File: config.mk
export PLATFORM = asap7
export DESIGN_NAME = mem_arbiter
export DESIGN_NICKNAME = d
export VERILOG_FILES = /design/src/rtl/cpu_types_pkg.sv /design/src/rtl/mem_arbiter.sv
export SDC_FILE = /design/constraint.sdc
export NUM_CORES = 1
export LEC_CHECK = 0
export BUFFER_PORTS_ARGS = -buffer_cell BUFx3_ASAP7_75t_R
export CORE_ASPECT_RATIO = 0.7
export CORE_MARGIN = 1.5
export CORE_UTILIZATION = 45
export CORNER = BC
export CTS_CLUSTER_DIAMETER = 10
export DETAILED_ROUTE_END_ITERATION = 6
export GPL_TIMING_DRIVEN = 0
export PLACE_DENSITY = 0.81
export SKIP_CTS_REPAIR_TIMING = 1
export SLEW_MARGIN = 20
export SYNTH_ARGS = -nofsm -noshare
export SYNTH_HDL_FRONTEND = slang
export SYNTH_SLANG_ARGS = --single-unit
File: constraint.sdc
# times in ps, capacitances in fF
create_clock -name CLK -period 690 [get_ports CLK]
set_input_delay 207 -clock CLK [delete_from_list [all_inputs] [get_ports CLK]]
set_output_delay 207 -clock CLK [all_outputs]
set_load 1 [all_outputs]
File: src/rtl/cpu_types_pkg.sv
// Shared CPU-side types: memory word, RAM handshake state and arbiter FSM state.
// Imported by the memory arbiter and any block that talks to the RAM model.
package cpu_types_pkg;

   localparam int WORD_W = 32;

   typedef logic [WORD_W-1:0] word_t;

   typedef enum logic [1:0] {
      FREE   = 2'd0,
      BUSY   = 2'd1,
      ACCESS = 2'd2,
      ERROR  = 2'd3
   } ramstate_t;

   typedef enum logic [1:0] {
      IDLE   = 2'd0,
      DSERVE = 2'd1,
      ISERVE = 2'd2,
      RETRY  = 2'd3
   } arb_state_t;

endpackage

File: src/rtl/mem_arbiter.sv
// Single-port RAM arbiter between icache and dcache: data side has priority,
// a saturating starvation counter forces an instruction grant, RAM errors are retried.
module mem_arbiter
   import cpu_types_pkg::*;
#(
   parameter int STARVE_MAX = 4,
   parameter int ADDR_W     = 32
) (
   input  logic              CLK,
   input  logic              RST,
   input  logic              iREN,
   input  logic [ADDR_W-1:0] iaddr,
   output logic              iwait,
   output logic [ADDR_W-1:0] iload,
   input  logic              dREN,
   input  logic              dWEN,
   input  logic [ADDR_W-1:0] daddr,
   input  logic [ADDR_W-1:0] dstore,
   output logic              dwait,
   output logic [ADDR_W-1:0] dload,
   output logic              ramREN,
   output logic              ramWEN,
   output logic [ADDR_W-1:0] ramaddr,
   output logic [ADDR_W-1:0] ramstore,
   input  logic [ADDR_W-1:0] ramload,
   input  ramstate_t         ramstate
);

   localparam logic [3:0] LP_STARVE_MAX = 4'(STARVE_MAX);

   arb_state_t        r_state;
   logic              r_ret_i;
   logic              r_wr;
   logic [ADDR_W-1:0] r_addr;
   logic [ADDR_W-1:0] r_store;
   logic [3:0]        r_starve;

   logic w_dreq;
   logic w_force_i;
   logic w_dcomp;
   logic w_icomp;

   assign w_dreq    = dREN | dWEN;
   assign w_force_i = iREN & (r_starve >= LP_STARVE_MAX);

   // A completion needs the granted requester still present; a dropped request never sees wait low.
   assign w_dcomp = (r_state == DSERVE) & w_dreq & (ramstate == ACCESS);
   assign w_icomp = (r_state == ISERVE) & iREN   & (ramstate == ACCESS);

   always_ff @(posedge CLK) begin
      if (RST) begin
         r_state  <= IDLE;
         r_ret_i  <= 1'b0;
         r_wr     <= 1'b0;
         r_addr   <= '0;
         r_store  <= '0;
         r_starve <= '0;
      end else begin
         case (r_state)
            IDLE: begin
               if (!iREN) r_starve <= '0;
               if (w_dreq && !w_force_i) begin
                  r_addr  <= daddr;
                  r_store <= dstore;
                  r_wr    <= dWEN;
                  r_state <= DSERVE;
               end else if (iREN) begin
                  r_addr  <= iaddr;
                  r_store <= '0;
                  r_wr    <= 1'b0;
                  r_state <= ISERVE;
               end
            end
            DSERVE: begin
               if (!w_dreq) begin
                  r_state <= IDLE;
               end else if (ramstate == ACCESS) begin
                  r_state <= IDLE;
                  if (iREN && (r_starve < LP_STARVE_MAX)) r_starve <= r_starve + 4'd1;
               end else if (ramstate == ERROR) begin
                  r_ret_i <= 1'b0;
                  r_state <= RETRY;
               end
            end
            ISERVE: begin
               if (!iREN) begin
                  r_state <= IDLE;
               end else if (ramstate == ACCESS) begin
                  r_state  <= IDLE;
                  r_starve <= '0;
               end else if (ramstate == ERROR) begin
                  r_ret_i <= 1'b1;
                  r_state <= RETRY;
               end
            end
            RETRY: begin
               // Reissue the same latched grant unless its requester went away meanwhile.
               if (r_ret_i) r_state <= iREN   ? ISERVE : IDLE;
               else         r_state <= w_dreq ? DSERVE : IDLE;
            end
            default: r_state <= IDLE;
         endcase
      end
   end

   assign ramREN   = (r_state == ISERVE) | ((r_state == DSERVE) & ~r_wr);
   assign ramWEN   = (r_state == DSERVE) & r_wr;
   assign ramaddr  = r_addr;
   assign ramstore = r_store;

   assign iwait = ~w_icomp;
   assign dwait = ~w_dcomp;
   assign iload = w_icomp ? ramload : '0;
   assign dload = (w_dcomp && !r_wr) ? ramload : '0;

endmodule

# Yosys cells after proc, flatten, opt, wreduce, memory -nomap -nowiden
# Index checks and enable logic that the tools add are counted.
[word_totals] reg_bits=72 inputBits=135 output_inout_bits=132 elab_cells=81
[op_classes] n_addsub=1 order_cmp=2 n_eq_ne=16 mux=32 n_bitwise=12 n_reduce_logical=12
[ops] op="32-bit two-way mux" count=6
[ops] op="4-bit two-way mux" count=6
[ops] op="2-bit two-way mux" count=8
[ops] op="7-bit AND reduction" count=2
[ops] op="4-bit one-hot mux with 3 select lines" count=1
[ops] op="2-bit by 1-bit != test with 1-bit output, second input constant" count=5
[ops] op="2-bit != test, second input constant" count=5
[ops] op="1-bit two-way mux" count=9
[ops] op="2-bit equality test, second input constant" count=4
[ops] op="2-bit one-hot mux with 4 select lines" count=1
[ops] op="1-bit bitwise AND" count=7
[ops] op="4-bit by 1-bit adder with 4-bit output, second input constant" count=1
[ops] op="4-bit by 3-bit greater-or-equal comparator with 1-bit output, second input constant" count=1
[ops] op="4-bit by 3-bit less-than comparator with 1-bit output, second input constant" count=1
[ops] op="2-bit nonzero test" count=2
[ops] op="1-bit logical AND" count=3
[ops] op="3-bit != test, second input constant" count=1
[ops] op="1-bit inverter" count=3
[ops] op="3-bit nonzero test" count=1
[ops] op="2-bit by 1-bit equality test with 1-bit output, second input constant" count=1
[ops] op="1-bit zero test" count=2
[ops] op="2-bit zero test" count=1
[ops] op="1-bit bitwise OR" count=2
[ops] op="1-bit one-hot mux with 2 select lines" count=1
[ops] op="2-bit AND reduction" count=1

# Depth between registers and ports, before layout
[depth] ltp_word=6 depth_mapped=8 depth_no_buf=5

# Worst setup path before layout
# No wires, ideal clock.
[synth_path] path_type="in2out" start="in iREN" end="out iload[22]" t_arrival_ps=302.7 required_time_ps=483.0 setup_slack_ps=180.3 cell_stages=4 path_buffers=2 path_cell_list="BUFx3 AND5x2 BUFx2 AND2x2"
[synth_between] elab_chain_cells=3
[synth_rtl] element="start, declared" line_no="mem_arbiter.sv:11" source="input logic iREN,"
[synth_rtl] element="1-bit bitwise AND (2 in series)" line_no="mem_arbiter.sv:48" source="assign w_icomp = (r_state == ISERVE) & iREN & (ramstate == ACCESS);"
[synth_rtl] element="32-bit two-way mux" line_no="mem_arbiter.sv:113" source="assign iload = w_icomp ? ramload : '0;"
[synth_rtl] element="end, declared" line_no="mem_arbiter.sv:14" source="output logic [ADDR_W-1:0] iload,"
# Every way passes these cells.

# Worst setup path after layout
[layout_path] start="in dWEN" end="out dload[18]"
[layout_between] elab_chain_cells=5
[layout_rtl] element="start, declared" line_no="mem_arbiter.sv:16" source="input logic dWEN,"
[layout_rtl] element="1-bit bitwise OR" line_no="mem_arbiter.sv:43" source="assign w_dreq = dREN | dWEN;"
[layout_rtl] element="1-bit bitwise AND (2 in series)" line_no="mem_arbiter.sv:47" source="assign w_dcomp = (r_state == DSERVE) & w_dreq & (ramstate == ACCESS);"
[layout_rtl] element="1-bit logical AND" line_no="mem_arbiter.sv:114" source="assign dload = (w_dcomp && !r_wr) ? ramload : '0;"
[layout_rtl] element="32-bit two-way mux" line_no="mem_arbiter.sv:114"
[layout_rtl] element="end, declared" line_no="mem_arbiter.sv:20" source="output logic [ADDR_W-1:0] dload,"
# Every way passes these cells.

==> impl_metrics.tcl <==
set metrics [dict create \
    gr-total-overflow 0 \
    root_buffer "BUFx4" \
    crit_slowest_cell "AND5x2" \
    grt_max_degree 14 \
    path_cells "BUFx3, OR2x2, AND5x2, BUFx2, AND3x1, BUFx3" \
    max_freq_mhz 1840 \
    busiest_layer "M2" \
    io_buffer_count 264 \
    cts_made_buffers 9 \
    ir_worst_vdd_uv 2140 \
    drc 0 \
    status "completed" \
    netlist_area_um2 57.7 \
    slew_viol_final 0 \
    use_m2_pct 21.4 \
    syn_area_per_cell_um2 0.117 \
    ant_nets 0 \
    synth_cell_types 24 \
    clk_latency_ps 46 \
    initialDrtViolationCount 117 \
    vias_per_cell 6.39 \
    grt_util_m4_pct 6.69 \
    crit_path_start_kind "input port" \
    wirelength_um 1750 \
    powerDensity_mw_per_mm2 5760 \
    worstSetupEndpointType "primary output" \
    fp.dieArea_um2 206 \
    synth_top_area_cell "DFFHQNx1" \
    placed_cell_area_um2 82.8 \
    drive_gt1_share_pct 60.0 \
    synth_warnings 1 \
    design_area_um2 85.0 \
    stdcell_count 843 \
    synth-seq-cells 72 \
    place_ws_ps 147 \
    start_util_pct 46.6 \
    io_pins 267 \
    required_ps 483 \
    core.rowCount 34 \
    fp.coreArea_um2 124 \
    slew_headroom_pct 82.8 \
    criticalPathCategory "in -> out" \
    grt_pass1_vias 5259 \
    setup-tns-final_ps 0 \
    cts_tree "done" \
    period_share_pct 79.0 \
    combinationalPowerShare_pct 32.9 \
    hold_viol 0 \
    yosys-top-cells-area "DFFHQNx1 36%, AND2x2 15%, AO22x1 7.7%" \
    cap_violations 0 \
    cpLargestDelayFamily "simple AND/OR/NAND/NOR gates" \
    cp_max_fo 10 \
    p_sw_share_pct 28.4 \
    worst_slack_ps 145 \
    hold_path_class "reg -> reg" \
    place_congestion 0.568 \
    h-tree-depth 3 \
    rsz0062_at_grt "false" \
    grt_util_m3_pct 17.7 \
    p_int_uw 350 \
    period_needed_ps 545 \
    track_usage_pct 10.1 \
    p_leak_uw 0.0590 \
    critPathBufInv 3 \
    cts_sinks 72 \
    holdWs_ps 40.6 \
    pwr-share-seq_pct 39.6 \
    syn-num-nets 630 \
    firstDrtPassIters 2 \
    clockPowerShare_pct 27.5 \
    area_growth_pct 47.2 \
    dpl.hpwl_um 1490 \
    ys_seq_area_share_pct 36.4 \
    synth_cells 495 \
    dpl.cell_count 827 \
    setup_violations 0 \
    die_y_um 12.5 \
    yosysTopAreaCellShare_pct 36.4 \
    worst-slew-pin-transition_ps 55.0 \
    die_w_um 16.5 \
    crit_top_cell "BUFx3" \
    clk_pin_slew_worst_paths_ps 17 \
    cp.arrival_ps 338 \
    nets 905 \
    routedWlPerCell_um 2.08 \
    finClkSkew_ps 2.29 \
    num_vias 5385 \
    max_stage_delay_ps 38 \
    grt_pass1_wl_um 2680 \
    switchingPower_uw 139 \
    ctsLongestPathBuffers 2 \
    antennaDiodeCount 0 \
]
cells in the mapped netlist, drive strengths merged:
library cell	number
AOI21	3
BUF	41
OR3	4
INV	76
AND5	3
AO21	41
NOR2	5
OA21	2
AOI211	2
NAND2	37
OR4	1
OR2	1
AND2	102
OA211	33
AO32	1
AO22	34
DFFHQN	72
AND3	37
through the flow:
stage          util, %  power, µW
2_1_floorplan        -        296
3_3_place_gp      66.8        359
3_5_place_dp      66.8        361
4_1_cts           68.6        492
5_1_grt           68.6        505
6_report          68.6        489
power groups by stage:
stage / logic (µW) / registers, µW / clock network [µW]
2_1_floorplan: 97.1 / 199 / 0
3_3_place_gp: 160 / 199 / 0
6_report: 161 / 194 / 135
4_1_cts: 162 / 194 / 136
5_1_grt: 169 / 195 / 141
3_5_place_dp: 161 / 199 / 0
layout by cell type (no fill, tap or decap), types with 9 or more instances in the layout:
| cell | synthesis | final |
|---|---|---|
| INVx1 | 74 | 74 |
| AO22x1 | 34 | 34 |
| AND3x1 | 37 | 37 |
| BUFx3 | 9 | 273 |
| NAND2x1 | 36 | 36 |
| OA211x2 | 33 | 33 |
| BUFx4 | 0 | 9 |
| BUFx2 | 30 | 30 |
| AND2x2 | 102 | 102 |
| AO21x1 | 41 | 41 |
| DFFHQNx1 | 72 | 72 |
worst paths after layout:
kind                from            to  slack [ps]  cells after the start
max                 dWEN     dload[18]         145                      6
min          r_starve[2]   r_starve[2]          41                      1
max reg2reg   r_state[0]  ramstore[27]         502                      6
min reg2reg  r_starve[2]   r_starve[2]          41                      1
cell type report:
type,count,area (µm²)
timing repair buffer,264,23.1
clock buffer,12,1.82
clock inverter,4,0.365
fill,677,38.9
multi-input combinational,306,30.1
buffer,41,3.27
tap,68,1.98
sequential,72,21.0
inverter,76,3.35
worst register-to-register path, stage by stage, from the launching register on:
cell      delay (ps)
DFFHQNx1          58
NAND2x2           23
AO21x1            17
BUFx6f            16
BUFx2             26
AO22x1            26
AND2x2            15
sequential cells by signal, summed over array words and instances (netlist names):
name / cells
r_ret_i: 1
r_starve: 4
r_state: 2
r_wr: 1
ramaddr: 32
ramstore: 32
per-layer routing:
| layer | vias to the layer above | routed length (µm) |
|---|---|---|
| M1 | 2160 | - |
| M2 | 2630 | 654 |
| M3 | 449 | 702 |
| M4 | 146 | 265 |
| M5 | 0 | 131 |
| M6 | 0 | 0 |
| M7 | - | 0 |
logic make-up after synthesis:
group                  after synthesis  synth area share (%)
buffers and inverters              117                  11.5
AOI/OAI and AO/OA                  116                  22.4
DFF                                 72                  36.4
and+or+nand+nor                    190                  29.8
(Power assumes the default switching activity.)
